File: src/rtl/ps2_pkg.sv
// Shared types and constants for the PS/2 receiver.
// Latency: n/a (declarations only).
// Backpressure: n/a.
package ps2_pkg;

    // Frame deframer states; one transition per filtered ps2_clk fall
    typedef enum logic [1:0] {
        IDLE,
        DATA,
        PARITY,
        STOP
    } state_t;

    localparam logic [7:0] BREAK_PREFIX = 8'hF0;
    localparam logic [7:0] EXT_PREFIX   = 8'hE0;
    localparam int         DATA_BITS    = 8;

    // PS/2 uses odd parity: data bits plus parity bit hold an odd number of ones
    function automatic logic odd_parity_ok(input logic [7:0] data_byte, input logic parity_bit);
        return ^{data_byte, parity_bit};
    endfunction

endpackage

File: src/rtl/ps2_line_filter.sv
// Synchronise an async pin, then only accept a level that holds for FILT_LEN samples.
// Latency: SYNC_STAGES + FILT_LEN clk cycles from pin change to filt/fall.
// Backpressure: none; free-running, fall is a one-cycle event.
module ps2_line_filter #(
    parameter int SYNC_STAGES = 2,
    parameter int FILT_LEN    = 4
) (
    input  logic clk,
    input  logic reset_n,
    input  logic pin,
    output logic filt,
    output logic fall
);

    // Counter only needs to reach FILT_LEN-1; the sample that would push it
    // past that value is the one that commits the new level.
    localparam int              CW       = (FILT_LEN < 2) ? 1 : $clog2(FILT_LEN);
    localparam logic [CW-1:0]   CNT_LAST = CW'(FILT_LEN - 1);

    logic [SYNC_STAGES-1:0] sync_q;
    logic                   synced;
    logic [CW-1:0]          agree_cnt;

    // Metastability chain, preset high so an idle bus looks idle out of reset
    always_ff @(posedge clk or negedge reset_n) begin
        if (!reset_n) begin
            sync_q <= '1;
        end else begin
            sync_q <= {sync_q[SYNC_STAGES-2:0], pin};
        end
    end

    assign synced = sync_q[SYNC_STAGES-1];

    // Count consecutive samples that disagree with the filtered level; any
    // agreeing sample restarts the count, so short glitches never commit.
    always_ff @(posedge clk or negedge reset_n) begin
        if (!reset_n) begin
            filt      <= 1'b1;
            fall      <= 1'b0;
            agree_cnt <= '0;
        end else begin
            fall <= 1'b0;
            if (synced == filt) begin
                agree_cnt <= '0;
            end else if (agree_cnt == CNT_LAST) begin
                filt      <= synced;
                fall      <= ~synced;
                agree_cnt <= '0;
            end else begin
                agree_cnt <= agree_cnt + 1'b1;
            end
        end
    end

endmodule

File: src/rtl/ps2_rx.sv
// PS/2 keyboard receiver: deframes 11-bit frames, folds F0/E0 prefixes into flags.
// Latency: scancode_valid one clk after the filtered fall that samples the stop bit.
// Backpressure: none; scancode is held until the next good byte, valid is a strobe.
module ps2_rx
    import ps2_pkg::*;
#(
    parameter int SYNC_STAGES    = 2,
    parameter int FILT_LEN       = 4,
    parameter int TIMEOUT_CYCLES = 200000
) (
    input  logic       clk,
    input  logic       reset_n,
    input  logic       ps2_clk,
    input  logic       ps2_data,
    output logic [7:0] scancode,
    output logic       scancode_valid,
    output logic       is_break,
    output logic       is_extended,
    output logic       parity_err,
    output logic       frame_err
);

    localparam int            TW       = (TIMEOUT_CYCLES > 2) ? $clog2(TIMEOUT_CYCLES) : 1;
    localparam logic [TW-1:0] TO_LAST  = TW'(TIMEOUT_CYCLES - 1);
    localparam logic [2:0]    BIT_LAST = 3'(DATA_BITS - 1);

    logic                   clk_filt;
    logic                   clk_fall;
    logic                   clk_filt_q;
    logic                   clk_edge;
    logic [SYNC_STAGES-1:0] data_sync_q;
    logic                   data_s;

    state_t                 state;
    logic [2:0]             bit_cnt;
    logic [7:0]             shreg;
    logic                   par_bit;
    logic                   break_pend;
    logic                   ext_pend;
    logic [TW-1:0]          to_cnt;
    logic                   timeout_hit;

    // ps2_clk needs deglitching because every edge advances the deframer
    ps2_line_filter #(
        .SYNC_STAGES (SYNC_STAGES),
        .FILT_LEN    (FILT_LEN)
    ) u_clk_filter (
        .clk     (clk),
        .reset_n (reset_n),
        .pin     (ps2_clk),
        .filt    (clk_filt),
        .fall    (clk_fall)
    );

    // ps2_data is stable around the clock fall, so synchronising is enough
    always_ff @(posedge clk or negedge reset_n) begin
        if (!reset_n) begin
            data_sync_q <= '1;
        end else begin
            data_sync_q <= {data_sync_q[SYNC_STAGES-2:0], ps2_data};
        end
    end

    assign data_s = data_sync_q[SYNC_STAGES-1];

    // Delayed copy of the filtered clock to spot both rise and fall edges
    always_ff @(posedge clk or negedge reset_n) begin
        if (!reset_n) begin
            clk_filt_q <= 1'b1;
        end else begin
            clk_filt_q <= clk_filt;
        end
    end

    assign clk_edge = clk_filt ^ clk_filt_q;

    // Idle-time counter: restarts on any clock activity, held clear in IDLE, saturates
    always_ff @(posedge clk or negedge reset_n) begin
        if (!reset_n) begin
            to_cnt <= '0;
        end else if (state == IDLE || clk_edge) begin
            to_cnt <= '0;
        end else if (to_cnt != TO_LAST) begin
            to_cnt <= to_cnt + 1'b1;
        end
    end

    // A real fall on the expiry cycle wins; the frame is still alive
    assign timeout_hit = (state != IDLE) && (to_cnt == TO_LAST) && !clk_fall;

    // Deframer FSM with registered outputs; all strobes default low each cycle
    always_ff @(posedge clk or negedge reset_n) begin
        if (!reset_n) begin
            state          <= IDLE;
            bit_cnt        <= '0;
            shreg          <= '0;
            par_bit        <= 1'b0;
            break_pend     <= 1'b0;
            ext_pend       <= 1'b0;
            scancode       <= '0;
            scancode_valid <= 1'b0;
            is_break       <= 1'b0;
            is_extended    <= 1'b0;
            parity_err     <= 1'b0;
            frame_err      <= 1'b0;
        end else begin
            scancode_valid <= 1'b0;
            parity_err     <= 1'b0;
            frame_err      <= 1'b0;
            if (clk_fall) begin
                case (state)
                    IDLE: begin
                        // A high data line on a fall is not a start bit; ignore quietly
                        if (!data_s) begin
                            state   <= DATA;
                            bit_cnt <= '0;
                        end
                    end
                    DATA: begin
                        // LSB arrives first, so shift right and insert at the top
                        shreg <= {data_s, shreg[7:1]};
                        if (bit_cnt == BIT_LAST) begin
                            state <= PARITY;
                        end else begin
                            bit_cnt <= bit_cnt + 1'b1;
                        end
                    end
                    PARITY: begin
                        par_bit <= data_s;
                        state   <= STOP;
                    end
                    STOP: begin
                        state <= IDLE;
                        if (!data_s) begin
                            // Framing error dominates a simultaneous parity error
                            frame_err  <= 1'b1;
                            break_pend <= 1'b0;
                            ext_pend   <= 1'b0;
                        end else if (!odd_parity_ok(shreg, par_bit)) begin
                            parity_err <= 1'b1;
                            break_pend <= 1'b0;
                            ext_pend   <= 1'b0;
                        end else if (shreg == BREAK_PREFIX) begin
                            break_pend <= 1'b1;
                        end else if (shreg == EXT_PREFIX) begin
                            ext_pend <= 1'b1;
                        end else begin
                            scancode       <= shreg;
                            is_break       <= break_pend;
                            is_extended    <= ext_pend;
                            scancode_valid <= 1'b1;
                            break_pend     <= 1'b0;
                            ext_pend       <= 1'b0;
                        end
                    end
                    default: begin
                        state <= IDLE;
                    end
                endcase
            end else if (timeout_hit) begin
                // Device went quiet mid-frame: drop the partial byte and any prefixes
                frame_err  <= 1'b1;
                break_pend <= 1'b0;
                ext_pend   <= 1'b0;
                state      <= IDLE;
            end
        end
    end

endmodule

File: config.mk
export PLATFORM = ihp-sg13g2
export DESIGN_NAME = ps2_rx
export DESIGN_NICKNAME = d
export VERILOG_FILES = /design/src/rtl/ps2_pkg.sv /design/src/rtl/ps2_line_filter.sv /design/src/rtl/ps2_rx.sv
export SDC_FILE = /design/constraint.sdc
export NUM_CORES = 1
export LEC_CHECK = 0
export ABC_CLOCK_PERIOD_IN_PS = 1800
export CORE_AREA = 18 18 111 114
export DETAILED_ROUTE_END_ITERATION = 8
export DIE_AREA = 0 0 129 132
export DONT_BUFFER_PORTS = 1
export PLACE_DENSITY = 0.85
export SYNTH_ARGS = -nofsm -noshare
export SYNTH_HDL_FRONTEND = slang
export SYNTH_SLANG_ARGS = --single-unit
File: constraint.sdc
create_clock -name clk -period 1.8 [get_ports clk]
set_input_delay 0.54 -clock clk [delete_from_list [all_inputs] [get_ports clk]]
set_output_delay 0.54 -clock clk [all_outputs]
set_load 0.05 [all_outputs]
==> results, run 1 <==
- The post-synthesis average cell area is between 15 and 20 um2.
- The endpoint identified for the worst register-to-register timing path is scancode[1].
- The synthesized net count is ~280.
- The fraction of final layout cells sized beyond drive strength 1 is around 5.6%.
- Pin placement for this block handled 17 I/O pins.
- The number of max-fanout violations in the final report is 0.
- The kind of capture point of the worst setup path is a flip-flop.
- The final hold slack is just under 0.2 ns.
- Yosys attributes the largest share of cell area to sg13g2_dfrbpq_1, sg13g2_nor2_1, sg13g2_xnor2_1.
- After detailed placement, the total cell area comes to 4980 um2.
- Measured in cells, the most critical reg-to-reg path has a length of 6.
- The number of hold violations in the final report was 0.
- The final cell area excluding filler cells is around 5100 um2.
- Before CTS, the worst setup slack after placement is 0.366 ns.
- The largest clock skew in the final design is roughly 0.0047 ns.
- The smallest setup slack after layout is between 0.3 and 0.4 ns.
- The row count is 25.
- The die area is 17000 um2.
- Buffers inserted to repair hold after CTS numbered 0.
- The number of global-route vias before repair is around 1.8k.
- Static timing analysis puts the maximum clock frequency at 0.678 GHz.
- For this design the ratio of total power to cell area is 493 nW/um2.
- The TritonCTS clock tree is built.
- The leakage dissipation is 248 nW.
- The initial antenna violation count is 0.
- The transition time at the pin with the least slew margin is 0.334 ns.
- The net count reported at finish is 292.
- The count of pins over their slew limit is 0.
- The worst hold path begins at data_sync_q[0].
- For hold timing, the worst endpoint is data_sync_q[1].
- The worst hold path was traced through 0 stages.
- The clock reaches the later pin of the worst-skew pair after 0.23 ns.
- From bottom edge to top edge, the die measures 132 um.
- The number of CTS-inserted buffers is 9.
- Entering global routing, the biggest net connects 57 pins.
- Routability-driven placement finished with a final weighted congestion of roughly 0.45.
- Gates resized during post-CTS repair numbered 0.
- The reg-to-reg startpoint is state[1].
- The final sum of negative setup slack is 0 ns.
- The layout filler cell count is 452.
- The total number of H-tree levels is 3.
- The average via count per standard cell is 6.64.
- The post-detailed-route DRC marker count is 0.
- The worst-case IR drop observed on VDD is 4.05 mV.
- Summing over every cut layer, the via total after detailed routing is 1899.
- The flow ran to the end, and the final reports show no timing, DRC or antenna violations.
- Setup violations remaining at the end of the flow were counted as 0.
- The area overhead of the layout relative to synthesis is 2.88%.
- The data arrival time of the worst path is between 1.5 and 2 ns.
- The width of the die is around 130 um.
- The required arrival time at the worst endpoint is 1.91 ns.
- The total power of the final layout is around 0.0025 W.
- For this run, the number of Yosys warnings is 1.
- The first global-routing pass estimated 11.2 mm of wire.
- The detailed router finished its first iteration with 134 violations.
- The first-pass detailed-route iteration total is 4.
- The setup check on the worst reg-to-reg path leaves a slack of 0.33 ns.
- Summed over all layers, the global routing overflow is 0.
- Traced cell by cell, the critical path runs through nand2_1 > nor2_1 > nand4_1 > a21o_2 > nand2_2 > mux2_1.
- Clock-pin slew was measured on the worst setup and hold paths at 0.05 ns.
- Once detail routing completed, the nets flagged for antenna violations numbered 0.
- The biggest fanout along the worst timing path is 8.
- Dividing the detail-routed wire length by the instance count gives roughly 24 um.
- The HPWL after detailed placement is 4.92 mm.
- The worst-case headroom to the max-slew limit is between 80 and 90%.
- The effective utilization at floorplan is between 50% and 60%.
- On the worst path, the slowest cell contributes a delay of 0.30 ns.
- The share of the Yosys chip area taken by registers is a little under three fifths.
- Setup repair after global routing left no endpoint under its margin.
- On the critical path, the stage with the largest delay is an instance of sg13g2_nor2_1.
- In this run the clock root is driven by a sg13g2_buf_4.
- In this run the standard cell core region covers 8750 um2.
- The number of tap cells inserted is 0.
- Global routing used 5.74% of the available tracks across all layers.
- For the finished layout, the period the worst path requires is between 1 and 1.5 ns.
- Wires add up to 6.86 mm.
- 0 antenna diodes ended up in the layout.
- The type of the worst setup path is flip-flop to flip-flop.
- The worst setup path is launched from a flip-flop.
- The largest total area in the synthesized netlist belongs to sg13g2_dfrbpq_1.
- The cell area that synthesis handed to floorplanning was 4970 um2.
- In this run, synthesis produced a sequential element count of 56.
- The clock passes through at most 2 buffers.
- The path class of the tightest hold or removal check is flip-flop to flip-flop.
- After clock tree synthesis, the setup repair step added 0 buffers.
- The max capacitance violation total is 0.
- The count of input and output buffers is 0.
- The final critical path takes up 81.9% of the cycle.
- The top cell type by area accounts for 55.2% of the synthesized area.
- The post-synthesis instance total is 274.
- The post-synthesis cell type count is 32.
- The total clock sinks is 56.
[cell usage after synthesis]
library cell and instances:
sg13g2_nand2b_1 3, sg13g2_a221oi_1 2, sg13g2_or4_1 2, sg13g2_a21oi_1 14
sg13g2_xor2_1 7, sg13g2_nor2b_1 6, sg13g2_nand3b_1 3, sg13g2_nand3_1 9
sg13g2_nor3_1 12, sg13g2_and4_1 6, sg13g2_a22oi_1 2, sg13g2_nand2_1 16
sg13g2_nand4_1 6, sg13g2_nor4_2 1, sg13g2_mux2_2 3, sg13g2_mux2_1 11
sg13g2_inv_1 16, sg13g2_xnor2_1 17, sg13g2_nor2_1 34, sg13g2_a21o_1 3
sg13g2_a21o_2 1, sg13g2_and3_1 5, sg13g2_or3_2 1, sg13g2_or2_1 2
sg13g2_nor4_1 3, sg13g2_dfrbpq_1 56, sg13g2_buf_4 1, sg13g2_and2_1 5
sg13g2_buf_1 6, sg13g2_buf_2 1, sg13g2_nand2_2 1, sg13g2_o21ai_1 19
[area by class of cell]
cell class | instances | area, um2 | area share, %
flip-flops and latches | 56 | 2740 | 53.7
multi-input cells | 194 | 2070 | 40.5
clock buffers | 9 | 131 | 2.56
inverters | 16 | 87.1 | 1.70
repair buffers | 11 | 79.8 | 1.56
[state kept, by name (all words and copies together), names as in the netlist, 2 cells and up]
signal / cells
scancode: 8
u_clk_filter.agree_cnt: 2
shreg: 8
to_cnt: 18
bit_cnt: 3
state: 2
u_clk_filter.sync_q: 2
data_sync_q: 2
[worst max-delay path by stage]
stage                   start     endpoint  slack, ns  cells after the start
detailed placement  to_cnt[7]   break_pend       0.37                      6
floorplan            shreg[2]  scancode[7]       0.46                      6
global route        to_cnt[7]   break_pend       0.20                      6
finish               state[1]  scancode[1]       0.33                      6
CTS                 to_cnt[7]   break_pend       0.34                      6
global placement    to_cnt[7]   break_pend       0.38                      6
[per-layer routing]
metal	GRT usage, %	vias up	routed length, um
Metal5	0	-	0
Metal4	0	0	193
Metal3	8.25	35	2830
Metal2	15.4	851	3840
Metal1	-	1013	-
[critical path, delay by kind of cell, from the launching register on]
kind            cells  cell delay, ns
compound gates      1            0.17
flops               1            0.26
mux                 1            0.19
simple gates        4            0.74
[through the flow]
step | util, % | instances
2_1_floorplan | - | 274
3_3_place_gp | 56.9 | 277
3_5_place_dp | 56.9 | 277
4_1_cts | 58.4 | 286
5_1_grt | 58.4 | 286
6_report | 58.4 | 286
[report_power, final]
part | switching [W] | total [W] | internal (W)
registers | 0.0000543 | 0.00185 | 0.00180
logic | 0.000149 | 0.000245 | 0.0000954
clock network | 0.000241 | 0.000425 | 0.000184
total | 0.000445 | 0.00252 | 0.00208
[logic make-up (layout without fill, tap and decap cells)]
family          Yosys count  in the layout  share of synthesized area [%]
simple gates            115            115                           21.4
flops                    56             56                           55.2
compound gates           41             41                           8.10
xor+xnor                 24             24                           7.01
buf+inv                  24             36                           3.10
mux                      14             14                           5.22
[cells in the final DEF (no fill, tap or decap), types with 2 or more instances in the layout]
cell             instances
sg13g2_nand3_1           9
sg13g2_inv_1            16
sg13g2_and2_1            5
sg13g2_mux2_2            3
sg13g2_nand3b_1          3
sg13g2_a221oi_1          2
sg13g2_xor2_1            7
sg13g2_nor3_1           12
sg13g2_nand2b_1          3
sg13g2_nor4_1            3
sg13g2_mux2_1           11
sg13g2_and3_1            5
sg13g2_buf_1            11
sg13g2_and4_1            6
sg13g2_a22oi_1           2
sg13g2_o21ai_1          19
sg13g2_dfrbpq_1         56
sg13g2_nand2_1          16
sg13g2_nor2_1           34
sg13g2_or2_1             2
sg13g2_a21o_1            3
sg13g2_or4_1             2
sg13g2_nor2b_1           6
sg13g2_a21oi_1          14
sg13g2_buf_4             9
sg13g2_xnor2_1          17
sg13g2_nand4_1           6
Note: power is estimated with default switching activity, not from simulation.
==> run 2: changes to the inputs <==
ABC_CLOCK_PERIOD_IN_PS = 1390   (was 1800)
clock period = 1.39 ns   (was 1.8 ns; I/O delays follow)
==> run 2 against run 1 <==
Against the previous run:
- clock skew is 0.0038 ns higher
- routed wire length is 1.5% lower
- final cell count is 7.3% higher
- die area stayed put
- count of clock-buffer cells in the layout stayed put
- sequential share of layout area is 1.9 points lower
- critical path depth stayed put
- combinational power is 50% higher
- via count is 0.90% higher
- largest cell class unchanged
- largest power group unchanged
==> results, run 2 (synthesis results as in run 1) <==
- The final critical delay including setup and external delays is 1.31 ns.
- Routability-driven placement finished with a final weighted congestion of 0.460.
- From synthesis to final layout, the design area changed by 6.75%.
- In this run the number of cells on the critical path is 6.
- The routed design has about 6.8 mm of wire.
- Measured against its own limit, the worst slew margin works out to 83.4%.
- The most frequent standard cell in the layout excluding fill and tap cells is sg13g2_dfrbpq_1.
- The post-detailed-route DRC marker count is 0.
- The total Metal4 wirelength after detailed routing is 168 um.
- The worst-path cell with the longest stage delay is sg13g2_xnor2_1.
- Entering global routing, the biggest net connects 57 pins.
- Across every metal layer, demand over resource in global routing totals approximately 5.8%.
- The data arrival time of the worst path is between 1 and 1.5 ns.
- The per-cell routed wire length is 22.0 um.
- The number of hold violations in the final report is 0.
- The total number of H-tree levels is 3.
- The wire length on Metal2 is 3.74 mm.
- The die area is about 17000 um2.
- The largest clock skew in the final design is 0.00857 ns.
- The timing-limited maximum frequency is 0.764 GHz.
- Excluding fillers, the count of instances in the completed layout stands at about 300.
- The placeable core region is between 8000 and 9000 um2.
- For this design the static power due to leakage is 242 nW.
- The average via count per standard cell is 6.24.
- The total clock sinks is 56.
- The number of global-route vias before repair came to 1915.
- The remaining antenna violation count is 0.
- The top cell types in the final layout, fill and taps aside, are sg13g2_dfrbpq_1, sg13g2_nor2_1, sg13g2_buf_1, sg13g2_o21ai_1, sg13g2_xnor2_1.
- The first global-routing pass estimated between 10 and 15 mm of wire.
- Walking the worst path, the cells encountered are xnor2_1 > xnor2_1 > xnor2_1 > a21o_2 > nand2_2 > mux2_1.
- The pre-antenna-repair detailed-routing pass consisted of 4 iterations.
- The count of input and output buffers is 0.
- In this run the horizontal extent of the chip is 129 um.
- Dividing the final minimum period by the clock period gives between 90% and 100%.
- The number of setup violations in the final report is 0.
- Cells with a size suffix above 1 make up between 8 and 9% of the layout.
- The effective utilization at floorplan is 56.8%.
- The number of tap cells inserted is 0.
- The count of pins over their slew limit came to 0.
- The longest clock path from root to sink contains 2 buffers.
- From bottom edge to top edge, the die measures 132 um.
- The net count reported at finish is around 310.
- The number of CTS-inserted buffers is 9.
- The repair_antennas step left the layout with diodes totalling 0.
- The kind of capture point of the worst setup path is a flip-flop.
- At the pin with the least slew margin, the transition time is 0.417 ns.
- The final cell area excluding filler cells is ~5300 um2.
- The critical path starts at shreg[1].
- Clock-pin slew was measured on the worst setup and hold paths at 0.05 ns.
- The worst setup path is of the flip-flop to flip-flop kind.
- For this design the ratio of total power to cell area is 626 nW/um2.
- The initial antenna violation count is 0.
- The boundary pin count is 17.
- to_cnt holds more flip-flops than any other register.
- Setup repair after global routing could not meet its margin everywhere.
- The row count is 25.
- The total number of vias is 1916.
- The number of max-fanout violations in the final report is 0.
- The HPWL after detailed placement is a little under 5 mm.
- The Metal3 routed wirelength is around 2.9 mm.
- The area of placed instances is between 5000 and 6000 um2.
- The cell family with the largest share of critical-path delay is XOR/XNOR gates.
- The length in cells of the worst reg-to-reg path is 6.
- TritonCTS built the clock tree.
- The leftover overflow at the end of global routing is 0.
- The most numerous cell on the critical path is sg13g2_xnor2_1.
- The worst setup path is launched from a flip-flop.
- For this block, the initial DRC count from the detailed router was 139.
- At the worst endpoint, the required time is 1.50 ns.
- The largest registers in the layout are to_cnt (18), scancode (8), shreg (8).
- The layout filler cell count is 429.
- The flow ran to the end, and the final reports show no timing, DRC or antenna violations.
- The worst hold path belongs to the class flip-flop to flip-flop.
- Together, buffers and inverters on the worst path number 0.
- The number of cells on the worst hold path is 0.
- Counting tap cells, the placed design contains a total of 294 instances.
- Across the run, the number of max-cap violations was 0.
- The reg-to-reg startpoint is shreg[1].
- The cell sitting at the root of the clock tree is a sg13g2_buf_4.
- The worst min-delay path startpoint is data_sync_q[0].
- The flip-flop count of the largest register, all copies and words added is 18.
- The worst stage delay on the critical path is 0.25 ns.
- Of all nets on the critical path, the largest fanout is 7.
- The later pin in the worst-skew pair is clocked with a latency of around 0.24 ns.
- VDD sags by at most 5.58 mV.
run 2: cell types whose count changed in the layout (fill, tap and decap cells not counted), sizes merged:
cell and delta:
buf +21
run 2: layout make-up:
type	instances	area [um2]	share of cell area, %
Inverter	16	87.1	1.64
Multi-Input combinational cell	194	2090	39.3
Sequential cell	56	2750	51.8
Clock buffer	9	131	2.46
Timing Repair Buffer	32	254	4.79
run 2: final timing paths:
kind | endpoint | slack, ns
setup / recovery | is_extended | 0.08
max in group asynchronous | scancode_valid | 1.06
min in group asynchronous | to_cnt[0] | 0.28
hold reg to reg | data_sync_q[1] | 0.19
setup reg to reg | is_extended | 0.08
hold / removal | data_sync_q[1] | 0.19
run 2: per-layer routing:
layer   up-vias  part of all wire, %  track usage (%)
Metal5        -                    0                0
Metal3       40                   42             9.00
Metal1     1059                    -                -
Metal2      817                   55             14.6
Metal4        0                  2.5                0
run 2: power by group:
part           internal [W]  switching (W)
registers           0.00233      0.0000689
clock network      0.000239       0.000320
logic              0.000165       0.000202
run 2: through the flow:
step	worst slack, ns	util (%)	setup TNS [ns]	hold WS (ns)	total power (W)
final	0.0804	60.6	0	0.194	0.00332
after detailed placement	0.0230	58.5	0	0.186	0.00278
after floorplan	0.0524	-	0	0.184	0.00266
after CTS	0.00707	60.0	0	0.197	0.00333
after global routing	-0.0238	60.6	-0.0595	0.202	0.00344
after global placement	0.0524	58.5	0	0.185	0.00276
run 2: timing repair:
action                     CTS  global route
setup endpoints to repair    0            16
hold buffers                 0             0
gates resized for setup      0             6
setup buffers                0             4
==> run 3: changes to the inputs <==
ABC_CLOCK_PERIOD_IN_PS = 1100   (was 1390)
BUFFER_PORTS_ARGS = -buffer_cell sg13g2_buf_2   (was not set)
CORE_AREA = 18 18 115 118   (was 18 18 111 114)
DIE_AREA = 0 0 133 136   (was 0 0 129 132)
DONT_BUFFER_PORTS = not set   (was 1)
clock period = 1.1 ns   (was 1.39 ns; I/O delays follow)
==> run 3 against run 2 <==
Against the previous run:
- the flow now finishes with violations (setup timing)
- flip-flop and latch count unchanged
- sequential power grew 25%
- clock power rose by 46%
- first-iteration DRC count up 67%
- setup slack worse by 0.26 ns
- combinational power is 63% higher
- largest cell class unchanged
==> results, run 3 (synthesis results as in run 1) <==
- From bottom edge to top edge, the die measures 136 um.
- The total number of H-tree levels is 3.
- Entering global routing, the biggest net connects 9 pins.
- The first global-routing pass estimated 13.9 mm of wire.
- For this block, wires on Metal2 add up to 4.92 mm.
- The worst setup path is launched from a flip-flop.
- The post-detailed-route DRC marker count is 0.
- Summing all multi-input logic gate instances after layout gives around 2200 um2.
- Dividing the detail-routed wire length by the instance count gives 21.9 um.
- The checks that failed: setup timing.
- The number of hold violations in the final report is 0.
- The effective utilization at floorplan is 52.4%.
- The biggest fanout along the worst timing path is 3.
- The worst-case headroom to the max-slew limit is 90.8%.
- At the later pin of the worst-skew pair, clock insertion delay measures 0.23 ns.
- After layout, the design draws a total of 0.00443 W.
- The kind of capture point of the worst setup path is a flip-flop.
- The net count reported at finish is 392.
- In this run the static leakage power is 251 nW.
- CTS saw 56 sinks.
- The transition time at the pin with the least slew margin is between 0.2 and 0.25 ns.
- Counting flops per register, the top entry is to_cnt.
- Setup violations remaining at the end of the flow were counted as 33.
- The smallest setup slack after layout is -0.182 ns.
- In this run the critical register-to-register path is captured at scancode[3].
- The startpoint identified for the worst hold timing path is ps2_clk.
- On the final layout, the worst clock skew is 0.00468 ns.
- The antenna diode instance count is 0.
- The number of global-route vias before repair is approximately 2.3k.
- The die covers 18100 um2.
- Global routing used 6.76% of the available tracks.
- After detailed routing, no signal wire sits above Metal4.
- The floorplan has 26 rows.
- Clock tree synthesis selected as its root buffer the cell sg13g2_buf_4.
- The layout filler cell count is 442.
- The path type of the worst min-delay path is primary input to flip-flop.
- The storage element area is approximately 2800 um2.
- The worst hold path endpoint is u_clk_filter.sync_q[0].
- The boundary pin count is 17.
- The count of input and output buffers is 16.
- The initial antenna violation count was 0.
- After layout, the worst path uses 117% of the clock period.
- Derived from the worst setup path, the maximum achievable clock frequency is 0.780 GHz.
- The number of tap cells inserted is 0.
- By startpoint and endpoint, the worst setup path is classified as flip-flop to flip-flop.
- In this run, CTS created clock tree buffers numbering 9.
- The length in cells of the worst reg-to-reg path is 7.
- The library cells used most frequently in the layout, excluding fill and tap cells, are sg13g2_buf_1, sg13g2_dfrbpq_1, sg13g2_buf_2, sg13g2_nor2_1, sg13g2_o21ai_1.
- Relative to the synthesized area, the layout overhead comes to 22.4%.
- The register with the most flip-flops in the layout has 18 of them.
- In this run the register-to-register setup slack is -0.18 ns.
- In this run the critical register-to-register path is launched from shreg[1].
- The placeable core region is between 9000 and 10000 um2.
- The clock transition at the register clock pins on the worst setup and hold paths after CTS is 0.05 ns.
- The worst slack after detailed placement is -0.195 ns.
- The total power divided by cell area is 727 nW/um2.
- Dividing the detail-routed via count by the number of cells gives between 5 and 6.
- Summed over all layers, the routed wires come to roughly 8.6 mm.
- The run finished, with violations left.
- The number of DRC markers in iteration 0 is 232.
- At the worst endpoint, the arrival time is 1.39 ns.
- The number of buffers and inverters on the critical path is 1.
- The number of cells on the worst hold path is 2.
- The number of max-fanout violations in the final report is 0.
- TritonCTS built the clock tree.
- In the detailed route, the total length drawn on Metal3 is between 3 and 4 mm.
- The width of the die is 133 um.
- The maximum resistive drop on vdd is 8.42 mV.
- The kind of cell with the highest combined delay along the critical path is XOR/XNOR gates.
- The count of pins over their slew limit is 0.
- Global routing finished with a remaining overflow of 0.
- In the final layout, the registers with the most flip-flops are to_cnt (18), scancode (8), shreg (8).
- The remaining antenna violation count is 0.
- After detailed routing, the Metal4 layer carries about 450 um of wire.
- Counting along the longest clock path gives a buffer depth of 2.
- The first-pass detailed-route iteration total is 5.
- For this run, the slowest stage of the critical path takes around 0.2 ns.
- Leaving out fill and tap cells, the most frequent cell in the layout is sg13g2_buf_1.
- The fraction of final layout cells sized beyond drive strength 1 is 20.1%.
- Setup repair after global routing could not meet its margin everywhere.
- Max-cap violations in this run came to 0.
- The critical path goes through xnor2_1 > xnor2_1 > buf_2 > mux2_2 > o21ai_1 > o21ai_1 > nor3_2.
- The congestion estimate from routability-driven global placement came to 0.454.
- The required arrival time at the worst endpoint is 1.20 ns.
- For this block, the via count after detailed routing is 2345.
- The HPWL after detailed placement is around 6.1 mm.
- The final critical delay including setup and external delays is 1.28 ns.
- The largest individual stage delay along the critical path comes from the cell sg13g2_dfrbpq_2.
==> run 3: area by class of cell <==
| type | count | share of cell area (%) |
|---|---|---|
| clock buffer | 16 | 2.98 |
| sequential | 56 | 45.3 |
| timing repair buffer | 111 | 14.9 |
| inverter | 16 | 1.43 |
| multi-input combinational | 194 | 35.5 |
==> run 3: how the worst max path moves through the flow <==
stage	startpoint	endpoint	slack (ns)	depth (start not counted)
global route	shreg[2]	scancode[3]	-0.28	7
finish	shreg[1]	scancode[3]	-0.18	7
CTS	shreg[2]	scancode[5]	-0.16	8
floorplan	shreg[1]	scancode[7]	-0.21	6
detailed placement	shreg[1]	scancode[5]	-0.19	7
global placement	shreg[1]	scancode[5]	-0.15	7
==> run 3: where the power goes <==
group | total (W) | internal [W] | switching [W]
registers | 0.00301 | 0.00294 | 0.0000731
clock network | 0.000817 | 0.000374 | 0.000443
logic | 0.000597 | 0.000258 | 0.000339
==> run 3: worst register-to-register path: stages (launching register included) <==
cell and delay (ns):
sg13g2_dfrbpq_2 0.20, sg13g2_xnor2_1 0.10, sg13g2_xnor2_1 0.18, sg13g2_buf_2 0.14, sg13g2_mux2_2 0.19, sg13g2_o21ai_1 0.13, sg13g2_o21ai_1 0.11, sg13g2_nor3_2 0.10
==> run 3: layer usage <==
metal	vias up	GRT usage [%]
Metal5	-	0
Metal4	0	0.0542
Metal3	94	8.95
Metal2	1026	19.6
Metal1	1225	-
==> run 3: what timing repair did <==
action                                  4_1_cts  5_1_grt
endpoints found under the setup margin       31       36
resized for setup                            14       17
setup buffers                                12        5
hold buffers                                  0        0
pin swaps                                    22       11
==> run 3: through the flow <==
step	hold WS (ns)	utilization, %	cell area (um2)	TNS (ns)	std cells
3_5_place_dp	0.185	60.0	5690	-2.84	363
3_3_place_gp	0.184	60.0	5690	-1.82	362
5_1_grt	0.170	64.2	6080	-5.72	393
2_1_floorplan	0.184	-	4990	-2.08	274
6_report	0.197	64.2	6080	-3.23	393
4_1_cts	0.188	63.4	6010	-2.28	391
